`src/rtl/r_backward_arbiter_if.sv`:
```
// R-channel beat link: packed beat, valid, ready.
// "master" drives a beat downstream; "slave" receives one.
interface r_backward_arbiter_if #(
  parameter int unsigned DW = 79
);
  logic [DW-1:0] DATA;
  logic          VALID;
  logic          READY;

  modport master (output DATA, output VALID, input READY);
  modport slave  (input DATA, input VALID, output READY);
endinterface

```
`src/rtl/r_backward_arbiter.sv`:
```
// Four-to-one R-beat arbiter.
// Round-robin between bursts, locked to one port until its RLAST beat passes.
// A single output register gives one cycle of latency at full throughput.
module r_backward_arbiter #(
  parameter int unsigned DW = 79
) (
  input  logic                  ACLK,
  input  logic                  ARESETn,
  r_backward_arbiter_if.slave   s0,
  r_backward_arbiter_if.slave   s1,
  r_backward_arbiter_if.slave   s2,
  r_backward_arbiter_if.slave   s3,
  r_backward_arbiter_if.master  m
);

  typedef enum logic {IDLE, LOCKED} state_t;

  state_t        state;
  state_t        state_nxt;
  logic [1:0]    owner;
  logic [1:0]    last_grant;
  logic [1:0]    sel;
  logic [1:0]    cand;
  logic          sel_ok;
  logic          load_en;
  logic          accept;
  logic          acc_last;
  logic [3:0]    vld;
  logic [3:0]    rdy;
  logic [DW-1:0] din [4];
  logic [DW-1:0] out_data;
  logic          out_valid;

  assign vld    = {s3.VALID, s2.VALID, s1.VALID, s0.VALID};
  assign din[0] = s0.DATA;
  assign din[1] = s1.DATA;
  assign din[2] = s2.DATA;
  assign din[3] = s3.DATA;

  // Output register can take a beat when empty or draining; never in reset.
  assign load_en  = ARESETn & (~out_valid | m.READY);
  assign accept   = |(rdy & vld);
  assign acc_last = din[sel][0];

  // State register.
  always_ff @(posedge ACLK or negedge ARESETn) begin
    if (!ARESETn) state <= IDLE;
    else          state <= state_nxt;
  end

  // Next-state: lock on a non-last beat, release on the owner's last beat.
  always_comb begin
    state_nxt = state;
    case (state)
      IDLE:    if (accept && !acc_last) state_nxt = LOCKED;
      LOCKED:  if (accept &&  acc_last) state_nxt = IDLE;
      default: state_nxt = IDLE;
    endcase
  end

  // Output decode: port selection and the one-hot ready vector.
  always_comb begin
    sel    = '0;
    sel_ok = 1'b0;
    cand   = '0;
    rdy    = '0;
    if (state == LOCKED) begin
      sel    = owner;
      sel_ok = 1'b1;
    end else begin
      // Scan starts one past the last grant; 2-bit add wraps 3 -> 0.
      for (int unsigned k = 1; k <= 4; k++) begin
        cand = last_grant + 2'(k);
        if (!sel_ok && vld[cand]) begin
          sel    = cand;
          sel_ok = 1'b1;
        end
      end
    end
    if (sel_ok && load_en) rdy[sel] = 1'b1;
  end

  // Burst owner and round-robin pointer.
  always_ff @(posedge ACLK or negedge ARESETn) begin
    if (!ARESETn) begin
      owner      <= '0;
      last_grant <= 2'd3;
    end else if (accept) begin
      if (acc_last)           last_grant <= sel;
      else if (state == IDLE) owner      <= sel;
    end
  end

  // Output register: replaced on accept, cleared when drained with no refill.
  always_ff @(posedge ACLK or negedge ARESETn) begin
    if (!ARESETn) begin
      out_valid <= 1'b0;
      out_data  <= '0;
    end else if (load_en) begin
      out_valid <= accept;
      if (accept) out_data <= din[sel];
    end
  end

  assign m.DATA   = out_data;
  assign m.VALID  = out_valid;
  assign s0.READY = rdy[0];
  assign s1.READY = rdy[1];
  assign s2.READY = rdy[2];
  assign s3.READY = rdy[3];

endmodule

```
`src/flat_wrapper.sv`:
```
// flat-port wrapper written by rule: the top's interface ports become plain ports
module r_backward_arbiter_flat 
#(
  parameter int unsigned DW = 79
)
  (ACLK, ARESETn, s0_DATA, s0_VALID, s0_READY, s1_DATA, s1_VALID, s1_READY, s2_DATA, s2_VALID, s2_READY, s3_DATA, s3_VALID, s3_READY, m_DATA, m_VALID, m_READY);
  r_backward_arbiter_if #(.DW(DW)) s0_i ();
  r_backward_arbiter_if #(.DW(DW)) s1_i ();
  r_backward_arbiter_if #(.DW(DW)) s2_i ();
  r_backward_arbiter_if #(.DW(DW)) s3_i ();
  r_backward_arbiter_if #(.DW(DW)) m_i ();
  input  logic ACLK;
  input  logic ARESETn;
  input wire logic [$bits(s0_i.DATA)-1:0] s0_DATA;
  input wire logic [$bits(s0_i.VALID)-1:0] s0_VALID;
  output wire logic [$bits(s0_i.READY)-1:0] s0_READY;
  input wire logic [$bits(s1_i.DATA)-1:0] s1_DATA;
  input wire logic [$bits(s1_i.VALID)-1:0] s1_VALID;
  output wire logic [$bits(s1_i.READY)-1:0] s1_READY;
  input wire logic [$bits(s2_i.DATA)-1:0] s2_DATA;
  input wire logic [$bits(s2_i.VALID)-1:0] s2_VALID;
  output wire logic [$bits(s2_i.READY)-1:0] s2_READY;
  input wire logic [$bits(s3_i.DATA)-1:0] s3_DATA;
  input wire logic [$bits(s3_i.VALID)-1:0] s3_VALID;
  output wire logic [$bits(s3_i.READY)-1:0] s3_READY;
  output wire logic [$bits(m_i.DATA)-1:0] m_DATA;
  output wire logic [$bits(m_i.VALID)-1:0] m_VALID;
  input wire logic [$bits(m_i.READY)-1:0] m_READY;
  assign s0_i.DATA = s0_DATA;
  assign s0_i.VALID = s0_VALID;
  assign s0_READY = s0_i.READY;
  assign s1_i.DATA = s1_DATA;
  assign s1_i.VALID = s1_VALID;
  assign s1_READY = s1_i.READY;
  assign s2_i.DATA = s2_DATA;
  assign s2_i.VALID = s2_VALID;
  assign s2_READY = s2_i.READY;
  assign s3_i.DATA = s3_DATA;
  assign s3_i.VALID = s3_VALID;
  assign s3_READY = s3_i.READY;
  assign m_DATA = m_i.DATA;
  assign m_VALID = m_i.VALID;
  assign m_i.READY = m_READY;
  r_backward_arbiter #(.DW(DW)) u_core (.ACLK(ACLK), .ARESETn(ARESETn), .s0(s0_i), .s1(s1_i), .s2(s2_i), .s3(s3_i), .m(m_i));
endmodule
```
`config.mk`:
```
export PLATFORM = asap7
export DESIGN_NAME = r_backward_arbiter_flat
export DESIGN_NICKNAME = d
export VERILOG_FILES = /design/src/rtl/r_backward_arbiter_if.sv /design/src/rtl/r_backward_arbiter.sv /design/src/flat_wrapper.sv
export SDC_FILE = /design/constraint.sdc
export NUM_CORES = 1
export LEC_CHECK = 0
export ABC_CLOCK_PERIOD_IN_PS = 361
export BUFFER_PORTS_ARGS = -buffer_cell BUFx4_ASAP7_75t_R
export CAP_MARGIN = 10
export CORE_MARGIN = 1
export CORE_UTILIZATION = 48
export CORNER = BC
export DETAILED_ROUTE_END_ITERATION = 8
export PLACE_DENSITY_LB_ADDON = 0.15
export REMOVE_ABC_BUFFERS = 1
export SKIP_LAST_GASP = 1
export SLEW_MARGIN = 10
export SYNTH_ARGS = -nofsm -noshare
export SYNTH_HDL_FRONTEND = slang
export SYNTH_SLANG_ARGS = --single-unit
```
`constraint.sdc`:
```
# times in ps, capacitances in fF
create_clock -name ACLK -period 361 [get_ports ACLK]
set_clock_uncertainty 5 [all_clocks]
set_input_delay 36.1 -clock ACLK [delete_from_list [all_inputs] [get_ports ACLK]]
set_output_delay 36.1 -clock ACLK [all_outputs]
set_load 1 [all_outputs]
```
==> summary.txt, run 1 <==
Routing
  – Initial DRC Count: 198
  – Antenna Nets Post-Route: 0
  – Via count: 9479
  – M2 WL: 869 um
  – # DRC: 0
  – TritonRoute pass-1 iters: 4
  – Drt wl/cell: 2.069 um
  – Drt total wl: 2907 um
  – Vias per cell: 6.747
  – Routed wl M3: 1286 um
  – M4 WL: 425 um

Floorplan
  – I/O pin cnt: 407
  – Die area: 269.6 sq um
  – FP Rows: 53
  – Core ar.: 205.5 sq um
  – Die outline width: 16.42 um
  – Die H: 16.42 um
  – Initial Util: 48.55%

Clocking
  – Clock slew seen by the registers of the worst setup and hold paths: 17 ps
  – CTS Sinks: 85
  – CTS tree: built
  – H-tree lvl count: 3
  – CTS Buf Count: 9
  – CTS resizes: 0
  – Clk Latency, worst-skew pair: 47 ps
  – Post-CTS Setup Inserts: 0
  – Clock buffer depth: 2
  – Clock root buffer: BUFx4

Status
  – Status: complete, no violations

Logic synthesis
  – Syn Area/Cell: 0.1173 sq um
  – Post-synth cell types: 30
  – Async S/R FF share, synth: 100.0%
  – Ys flop type: DFFASRHQNx1
  – Yosys warning count: 1
  – Mapped Cells: 851
  – Synth Cell Area: 99.80 sq um
  – Yosys reg bits: 85
  – Sequential element share of the synthesized area: 32.29%

Placed design
  – Hpwl dp: 2262 um
  – Routability cong.: 0.5943
  – Port Buffer Count: 406

Power and ir drop
  – Combinational share of power: 75.6%
  – Int Pwr: 2.295 mW
  – P_sw: 1.370 mW
  – Pwr Total: 3.664 mW
  – Clk pwr share: 5.9%
  – Leakage: 93.34 nW
  – Register share of total power: 18.5%
  – Max VDD drop: 10.13 mV
  – Net Sw Frac: 37.38%
  – P per Cell Area: 25210 nW/um^2

Job
  – Max-cap violations: 0

Critical path
  – Kind of critical path: register to output pin
  – CP max FO: 53
  – CP Data Required Time: 320 ps
  – Worst setup EP type: output pin
  – CP max stage cell: DFFASRHQNx1
  – CP arrival: 291 ps
  – Crit Reg-Reg Startpoint: u_core.state$_DFF_PN0_
  – Most used cell along the critical path: OA211x2
  – CP cell instances: INVx1 -> OA211x2 -> OA211x2 -> NOR3x2 -> BUFx3 -> AND3x1 -> BUFx4
  – Crit-path max cell delay: 60 ps
  – Crit path launch: u_core.last_grant[1]$_DFFE_PN1P_
  – R2R Setup Slk: 35 ps
  – Worst Setup Start Kind: register

Final layout
  – Share of layout cells above drive strength 1: 65.51%
  – Commonest cells after routing, fill and taps aside: 415 x BUFx4, 237 x AND2x2, 85 x INVx1, 85 x DFFASRHQNx1, 85 x TIEHIx1
  – Layout fillers: 1167
  – Final nets: 1619
  – Leading cell type in the layout, fill and taps excluded: BUFx4
  – Diodes inserted: 0
  – Area delta synth->final: 45.64%

STA
  – Max-slew headroom: 49.57%
  – Period utilisation layout: 91.98%
  – Worst-margin pin slew: 161.4 ps
  – RSZ-0062 raised after global routing: false
  – Setup Total Neg Slack: 0 ps
  – Fmax: 3012 MHz
  – Fin. max-slew vios: 0
  – Final Setup Violations: 0
  – Final Hold Fails: 0
  – Minimum clock period: 332.1 ps

Global route
  – First-pass GRT wire length: 4477 um
  – Vias in the first global route: 9443
  – Total GRT Usage: 13.04%
  – Largest net degree at the start of global routing: 83
  – Gr ovfl total: 0

Worst hold path
  – Hold Crit Class: primary input to register
  – Worst Hold Launch: m_READY
## registers in the layout, indices dropped and copies added, names as in the netlist
| name | flops |
|---|---|
| u_core.state | 1 |
| u_core.m.DATA | 79 |
| u_core.owner | 2 |
| u_core.m.VALID | 1 |
| u_core.last_grant | 2 |
## power by group through the flow
stage / Combinational (mW) / Clock, mW / Sequential [mW]
2_1_floorplan: 2.10 / 0 / 0.674
3_3_place_gp: 2.73 / 0 / 0.686
3_5_place_dp: 2.74 / 0 / 0.689
4_1_cts: 2.75 / 0.218 / 0.680
5_1_grt: 2.88 / 0.228 / 0.686
6_report: 2.77 / 0.216 / 0.679
## worst max-delay path: cells and delay by family, from the launching register on
family          cells  cell delay (ps)
simple gates        2               42
buf+inv             3               80
flops               1               60
compound gates      2               55
## path summary, 6_finish.rpt
path,end,cells after the start
max,s2_READY,7
min,u_core.m.VALID$_DFFE_PN0P_,3
max reg2reg,u_core.m.DATA[76]$_DFFE_PN0P_,8
min reg2reg,u_core.owner[0]$_DFFE_PN0P_,1
max in group asynchronous,u_core.last_grant[1]$_DFFE_PN1P_,4
min in group asynchronous,u_core.m.DATA[11]$_DFFE_PN0P_,3
## metal layers
layer  global-route usage [%]  up-vias  share of wire [%]
M4                      6.911      273                 15
M5                      8.243        0                 11
M3                      24.25      774                 44
M1                          -     3651                  -
M2                      25.48     4781                 30
M7                          0        -                  0
M6                          0        0                  0
## layout make-up
| type | count | area (sq um) | share of cell area [%] |
|---|---|---|---|
| Clock buffer | 13 | 1.473 | 1.013 |
| Clock inverter | 1 | 0.07290 | 0.05016 |
| Inverter | 87 | 3.835 | 2.638 |
| Multi-Input combinational cell | 605 | 57.65 | 39.66 |
| Sequential cell | 85 | 32.22 | 22.17 |
| Tap cell | 106 | 3.091 | 2.127 |
| Tie cell | 85 | 3.718 | 2.558 |
| Timing Repair Buffer | 423 | 43.29 | 29.78 |
## kinds of logic (layout without fill, tap and decap cells)
family,count (synthesis),in the layout,share of synthesized area (%)
and+or+nand+nor,342,342,30.34
AOI/OAI and AO/OA,263,263,27.26
buffers and inverters,160,524,10.07
DFF,85,85,32.29
other,1,85,0.04383
## through the flow
stage	utilization, %	setup slack (ps)	hold slack (ps)	std cells	instance area [sq um]
2_1_floorplan	-	-249.5	5.308	862	97.26
3_3_place_gp	69.85	60.02	35.18	1388	143.6
3_5_place_dp	69.85	56.68	35.47	1388	143.6
4_1_cts	70.71	26.06	1.405	1405	145.3
5_1_grt	70.71	14.19	0.4829	1405	145.3
6_report	70.71	28.94	3.814	1405	145.3
## cell usage after synthesis (2+ instances only)
cell type	instances	area [sq um]
NOR2x1	2	0.1750
AO21x2	77	7.859
AOI21x1	4	0.4666
OR3x1	83	7.261
OA211x2	83	9.681
BUFx3	3	0.2624
DFFASRHQNx1	85	32.22
NAND2x1	7	0.6124
INVx2	2	0.1166
BUFx2	60	4.374
AO21x1	84	7.348
OA21x2	8	0.8165
AND4x1	2	0.2041
BUFx6f	9	1.312
INVx1	85	3.718
OR4x1	2	0.2041
NOR3x1	2	0.3208
AND3x1	4	0.3499
AND2x2	237	20.73
OAI22x1	2	0.2916
## timing repair
item	CTS	global route
hold endpoints to repair	26	0
setup endpoints to repair	0	0
hold buffers	3	0
Note: power is estimated with default switching activity, not from simulation.
==> run 2, diff against run 1 <==
--- a/config.mk
+++ b/config.mk
@@ -5,11 +5,12 @@
 export SDC_FILE = /design/constraint.sdc
 export NUM_CORES = 1
 export LEC_CHECK = 0
+export ABC_AREA = 1
 export ABC_CLOCK_PERIOD_IN_PS = 361
 export BUFFER_PORTS_ARGS = -buffer_cell BUFx4_ASAP7_75t_R
 export CAP_MARGIN = 10
 export CORE_MARGIN = 1
-export CORE_UTILIZATION = 48
+export CORE_UTILIZATION = 49
 export CORNER = BC
 export DETAILED_ROUTE_END_ITERATION = 8
 export PLACE_DENSITY_LB_ADDON = 0.15
==> run 2 against run 1 <==
The flow now finishes with violations (hold timing, setup timing); global-route usage about the same; routed wire length up 1.8%; cell area up 6.7%; sequential share of layout area down 1.4 points; highest routed layer unchanged.
==> summary.txt, run 2 <==
STA
  – Final Hold Fails: 2
  – Fmax: 2363 MHz
  – Final WS setup: -62.23 ps
  – Final Setup Violations: 58
  – Minimum clock period: 423.2 ps
  – Setup Total Neg Slack: -2312 ps
  – Fin. max-slew vios: 0
  – Worst-margin pin slew: 313.4 ps
  – Hold slack final: -0.7198 ps
  – Max-slew headroom: 2.049%
  – Period utilisation layout: 117.2%

Clocking
  – Clock slew seen by the registers of the worst setup and hold paths: 23 ps
  – CTS Buf Count: 9
  – Clock buffer depth: 2
  – H-tree lvl count: 3
  – CTS Sinks: 85
  – CTS tree: built
  – Clock root buffer: BUFx4
  – Clk Latency, worst-skew pair: 50 ps

Power and ir drop
  – Max VDD drop: 10.17 mV
  – Int Pwr: 1.970 mW
  – P per Cell Area: 25960 nW/um^2
  – P_sw: 2.054 mW
  – Leakage: 83.98 nW
  – Clk pwr share: 5.5%
  – Register share of total power: 15.9%
  – Combinational share of power: 78.6%
  – Net Sw Frac: 51.03%

Global route
  – Largest net degree at the start of global routing: 86
  – Total GRT Usage: 13.04%
  – Vias in the first global route: 9360
  – Gr ovfl total: 0
  – First-pass GRT wire length: 4676 um

Critical path
  – CP Buf/Inv Count: 3
  – Crit Reg-Reg Startpoint: u_core.last_grant[0]$_DFFE_PN1P_
  – CP arrival: 462 ps
  – Worst r2r dst: u_core.m.DATA[53]$_DFFE_PN0P_
  – Worst setup EP type: register
  – Crit-path max cell delay: 45 ps
  – Kind of critical path: register to register
  – Worst reg-to-reg path cell count: 15
  – Top Family by Delay on Critical Path: simple AND/OR/NAND/NOR gates
  – CP Data Required Time: 400 ps
  – Worst Setup Start Kind: register
  – CP max FO: 78
  – Most used cell along the critical path: NAND2x1
  – R2R Setup Slk: -62 ps
  – CP max stage cell: NAND2x1
  – CP cell instances: BUFx6f -> INVx3 -> NAND2x1 -> NAND2x1 -> NOR2x1 -> NOR2x1 -> AOI21x1 -> NAND2x1 -> AOI21x1 -> NOR2x2 -> BUFx6f -> NAND2x1 -> OAI21x1 -> NOR2x1 -> OAI21x1

Routing
  – Via count: 9457
  – TritonRoute pass-1 iters: 5
  – Initial DRC Count: 120
  – Vias per cell: 6.351
  – Antenna Nets Post-Route: 0
  – Drt total wl: 2958 um
  – Drt wl/cell: 1.987 um
  – # DRC: 0

Floorplan
  – FP Rows: 54
  – I/O pin cnt: 407
  – Die outline width: 16.67 um
  – Die H: 16.67 um
  – Die area: 277.9 sq um
  – Initial Util: 49.42%
  – Core ar.: 213.4 sq um

Status
  – Status: complete, but fails checks
  – Violated checks: hold timing, setup timing

Logic synthesis
  – Yosys reg bits: 85
  – Sequential element share of the synthesized area: 30.56%
  – Async S/R FF share, synth: 100.0%
  – Ys flop type: DFFASRHQNx1
  – Syn Area/Cell: 0.1169 sq um
  – Synth Cell Area: 105.4 sq um
  – Yosys top cell by area: DFFASRHQNx1
  – Cell with the most instances after synthesis: NAND2x1
  – Post-synth cell types: 21
  – Yosys top cell area share: 30.56%
  – Synth area leaders: DFFASRHQNx1 31%, OAI21x1 19%, NAND2x1 17%
  – Mapped Cells: 902
  – Synth top cells by count: 199 x NAND2x1, 180 x INVx1, 168 x OAI21x1
  – Yosys warning count: 1

Final layout
  – Share of layout cells above drive strength 1: 33.96%
  – Commonest cells after routing, fill and taps aside: 416 x BUFx4, 192 x NAND2x1, 179 x INVx1
  – Max reg flops: 79
  – Final nets: 1699
  – Area delta synth->final: 47.03%
  – Leading cell type in the layout, fill and taps excluded: BUFx4
  – Diodes inserted: 0
  – Finished Cell Area: 155.0 sq um

Placed design
  – Post-placement cell area: 152.3 sq um
  – Port Buffer Count: 406
  – Routability cong.: 0.5654
  – Hpwl dp: 2440 um

Worst hold path
  – Hold Crit Class: primary input to async pin

Job
  – Max-cap violations: 0
## run 2: repair_timing
action	in CTS	in global routing
hold buffers	0	0
gates resized for setup	0	11
cloned	0	0
setup buffers	2	1
endpoints found under the hold margin	0	0
setup endpoints to repair	26	65
pin swaps	0	2
## run 2: worst register-to-register path, stage delays in order, from the launching register on
cell and delay (ps):
DFFASRHQNx1 45, BUFx6f 22, INVx3 18, NAND2x1 15, NAND2x1 11, NOR2x1 14, NOR2x1 16, AOI21x1 12
NAND2x1 9, AOI21x1 30, NOR2x2 20, BUFx6f 25, NAND2x1 140, OAI21x1 15, NOR2x1 13, OAI21x1 8
## run 2: cell families after synthesis
family,count (synthesis),share of synthesized area [%]
simple gates,320,27.74
compound gates,261,29.85
other cells,1,0.04148
buf+inv,233,11.50
flops,85,30.56
xor+xnor,2,0.3042
## run 2: per-stage QoR
step | util, % | std cells | power (mW) | setup slack [ps]
finish | 72.66 | 1489 | 4.024 | -62.23
global route | 72.66 | 1489 | 4.185 | -51.94
CTS | 72.40 | 1488 | 3.966 | 10.78
detailed placement | 71.39 | 1470 | 3.733 | 1.811
global placement | 71.39 | 1470 | 3.699 | 5.150
floorplan | - | 934 | 3.149 | -407.3
## run 2: area by class of cell
class                           instances  area, sq um
Multi-Input combinational cell        583        61.60
Tie cell                               85        3.718
Tap cell                              108        3.149
Sequential cell                        85        32.22
Timing Repair Buffer                  431        44.51
Clock inverter                          4       0.5686
Clock buffer                           12        1.298
Fill cell                            1230        58.33
Inverter                              181        7.961
## run 2: worst max path at each step
stage | to | depth (start not counted) | start
after detailed placement | u_core.m.DATA[43]$_DFFE_PN0P_ | 17 | u_core.last_grant[0]$_DFFE_PN1P_
final | u_core.m.DATA[53]$_DFFE_PN0P_ | 15 | u_core.last_grant[0]$_DFFE_PN1P_
after CTS | u_core.m.DATA[73]$_DFFE_PN0P_ | 18 | u_core.last_grant[0]$_DFFE_PN1P_
after global routing | u_core.m.DATA[35]$_DFFE_PN0P_ | 15 | u_core.last_grant[0]$_DFFE_PN1P_
after global placement | u_core.m.DATA[66]$_DFFE_PN0P_ | 17 | u_core.last_grant[0]$_DFFE_PN1P_
after floorplan | u_core.owner[0]$_DFFE_PN0P_ | 14 | u_core.last_grant[0]$_DFFE_PN1P_
## run 2: power by group through the flow
stage	logic, mW	clock network [mW]	registers (mW)
finish	3.16	0.223	0.640
global route	3.30	0.236	0.647
CTS	3.10	0.225	0.641
detailed placement	3.08	0	0.652
global placement	3.05	0	0.648
floorplan	2.50	0	0.653
## run 2: per-layer routing
metal	part of all wire, %	global-route usage [%]	wire length [um]
M7	0	0	0
M6	0	0	0
M5	8.3	5.954	246
M4	15	6.447	442
M3	45	24.59	1321
M2	32	27.39	947
==> run 3, diff against run 2 <==
--- a/config.mk
+++ b/config.mk
@@ -6,7 +6,7 @@
 export NUM_CORES = 1
 export LEC_CHECK = 0
 export ABC_AREA = 1
-export ABC_CLOCK_PERIOD_IN_PS = 361
+export ABC_CLOCK_PERIOD_IN_PS = 435
 export BUFFER_PORTS_ARGS = -buffer_cell BUFx4_ASAP7_75t_R
 export CAP_MARGIN = 10
 export CORE_MARGIN = 1
==> constraint.sdc (replaced) <==
# times in ps, capacitances in fF
create_clock -name ACLK -period 435 [get_ports ACLK]
set_clock_uncertainty 5 [all_clocks]
set_input_delay 43.5 -clock ACLK [delete_from_list [all_inputs] [get_ports ACLK]]
set_output_delay 43.5 -clock ACLK [all_outputs]
set_load 1 [all_outputs]
==> run 3 against run 2 <==
The flow now finishes without violations; via count is 0.72% lower; critical endpoint is now u_core.m.DATA[29]$_DFFE_PN0P_; critical path depth decreased by 2; register-to-register slack better by 81 ps; sequential share of layout area increased by 0.21 points; combinational power decreased by 20%; die area stayed put; final cell count is 0.40% lower; cell area decreased by 0.98%; largest power group unchanged; largest cell class unchanged; sequential power is 16% lower.
==> summary.txt, run 3 (synthesis gave the netlist of run 2 again) <==
Critical path
  – CP arrival: 448 ps
  – CP Data Required Time: 466 ps
  – CP max FO: 79
  – Worst Setup Start Kind: register
  – Worst setup EP type: register
  – Kind of critical path: register to register

Routing
  – # DRC: 0
  – Drt wl/cell: 1.998 um
  – M4 WL: 408 um
  – Uppermost layer routed: M5
  – Via count: 9389
  – Routed wl M3: 1326 um
  – Initial DRC Count: 124
  – TritonRoute pass-1 iters: 4
  – Vias per cell: 6.331
  – M2 WL: 962 um
  – Drt total wl: 2963 um
  – Antenna Nets Post-Route: 0

Worst hold path
  – Hold Crit Class: primary input to async pin

Power and ir drop
  – Pwr Total: 3.256 mW
  – Clk pwr share: 5.5%
  – Int Pwr: 1.570 mW
  – Combinational share of power: 78.1%
  – P_sw: 1.686 mW
  – Net Sw Frac: 51.78%
  – P per Cell Area: 21210 nW/um^2
  – Register share of total power: 16.4%
  – Leakage: 82.38 nW
  – Max VDD drop: 13.25 mV

STA
  – Fin. max-slew vios: 0
  – Max-slew headroom: 26.44%
  – Period utilisation layout: 95.79%
  – Minimum clock period: 416.7 ps
  – Final Setup Violations: 0
  – Worst-margin pin slew: 235.4 ps
  – Hold slack final: 10.91 ps
  – Fmax: 2400 MHz
  – Final Hold Fails: 0
  – RSZ-0062 raised after global routing: false

Final layout
  – Commonest cells after routing, fill and taps aside: 415 x BUFx4, 198 x NAND2x1, 180 x INVx1
  – Final core occ: 71.95%
  – Cell Count, Final, Fillers Out: 1483
  – Share of layout cells above drive strength 1: 33.02%
  – Leading cell type in the layout, fill and taps excluded: BUFx4
  – Diodes inserted: 0
  – Final nets: 1693
  – Area delta synth->final: 45.59%
  – Max reg flops: 79
  – Finished Cell Area: 153.5 sq um

Global route
  – Largest net degree at the start of global routing: 80
  – Total GRT Usage: 12.90%
  – Vias in the first global route: 9287
  – Gr ovfl total: 0
  – First-pass GRT wire length: 4594 um

Clocking
  – Clock buffer depth: 2
  – CTS tree: built
  – CTS Buf Count: 9
  – CTS Sinks: 85
  – Clock root buffer: BUFx4
  – Clock slew seen by the registers of the worst setup and hold paths: 21 ps
  – Post-CTS Setup Inserts: 0
  – H-tree lvl count: 3
  – Clk Latency, worst-skew pair: 49 ps

Job
  – Max-cap violations: 0

Placed design
  – Post-placement cell area: 151.8 sq um
  – Dpl cells: 1466
  – Port Buffer Count: 406
  – Routability cong.: 0.5641
  – Hpwl dp: 2405 um

Status
  – Status: complete, no violations

Floorplan
  – I/O pin cnt: 407
  – Core ar.: 213.4 sq um
  – Initial Util: 49.42%
  – Die outline width: 16.67 um
  – FP Rows: 54
  – Die area: 277.9 sq um
  – Die H: 16.67 um
run 3: changes by cell type in the layout (fill, tap and decap cells not counted), sizes merged:
| cell | previous run | this run |
|---|---|---|
| BUF | 443 | 436 |
| CKINVDC | 1 | 0 |
| INV | 184 | 186 |
run 3: power by group through the flow:
stage	clock network, mW	registers [mW]	logic [mW]
floorplan	0	0.545	2.12
global placement	0	0.542	2.52
detailed placement	0	0.545	2.54
CTS	0.180	0.536	2.54
global route	0.188	0.542	2.66
finish	0.178	0.536	2.54
run 3: worst paths after layout:
kind,start,end,slack (ps),depth (start not counted)
min in group ACLK,s1_DATA[2],u_core.m.DATA[2]$_DFFE_PN0P_,18,4
worst min register to register,u_core.owner[1]$_DFFE_PN0P_,u_core.owner[1]$_DFFE_PN0P_,42,3
worst max-delay path,u_core.last_grant[0]$_DFFE_PN1P_,u_core.m.DATA[29]$_DFFE_PN0P_,18,13
max in group asynchronous,ARESETn,u_core.m.DATA[21]$_DFFE_PN0P_,324,3
worst min-delay path,ARESETn,u_core.m.VALID$_DFFE_PN0P_,11,2
worst max register to register,u_core.last_grant[0]$_DFFE_PN1P_,u_core.m.DATA[29]$_DFFE_PN0P_,18,13
run 3: area by class of cell:
class / count / area (sq um)
timing repair buffer: 425 / 43.67
clock buffer: 11 / 1.166
inverter: 181 / 7.946
tie: 85 / 3.718
clock inverter: 5 / 0.4228
fill: 1242 / 59.85
multi-input combinational: 583 / 61.22
sequential: 85 / 32.22
tap: 108 / 3.149
run 3: routing by layer:
metal | GRT usage (%) | up-vias
M4 | 6.027 | 253
M5 | 6.884 | 0
M2 | 26.78 | 4756
M1 | - | 3679
M6 | 0 | 0
M7 | 0 | -
M3 | 24.11 | 701
run 3: through the flow:
| stage | worst slack, ps | TNS (ps) |
|---|---|---|
| finish | 18.32 | 0 |
| global route | 9.091 | 0 |
| floorplan | -333.3 | -26677 |
| global placement | 48.14 | 0 |
| CTS | 36.89 | 0 |
| detailed placement | 41.40 | 0 |
run 3: timing repair:
| action | 4_1_cts | 5_1_grt |
|---|---|---|
| gates resized for setup | 0 | 1 |
| hold buffers | 1 | 0 |
| hold endpoints to repair | 21 | 0 |
| setup endpoints to repair | 0 | 3 |
run 3: worst max-delay path, cell delays in order, from the launching register on:
cell and delay, ps:
DFFASRHQNx1 68, INVx3 23, NAND2x1 14, AOI21x1 11
NOR2x2 19, INVx1 19, NAND2x1 16, OAI21x1 9
OAI21x1 34, NAND2x2 16, BUFx6f 32, OAI21x1 34
NOR2x1 17, OAI21x1 10
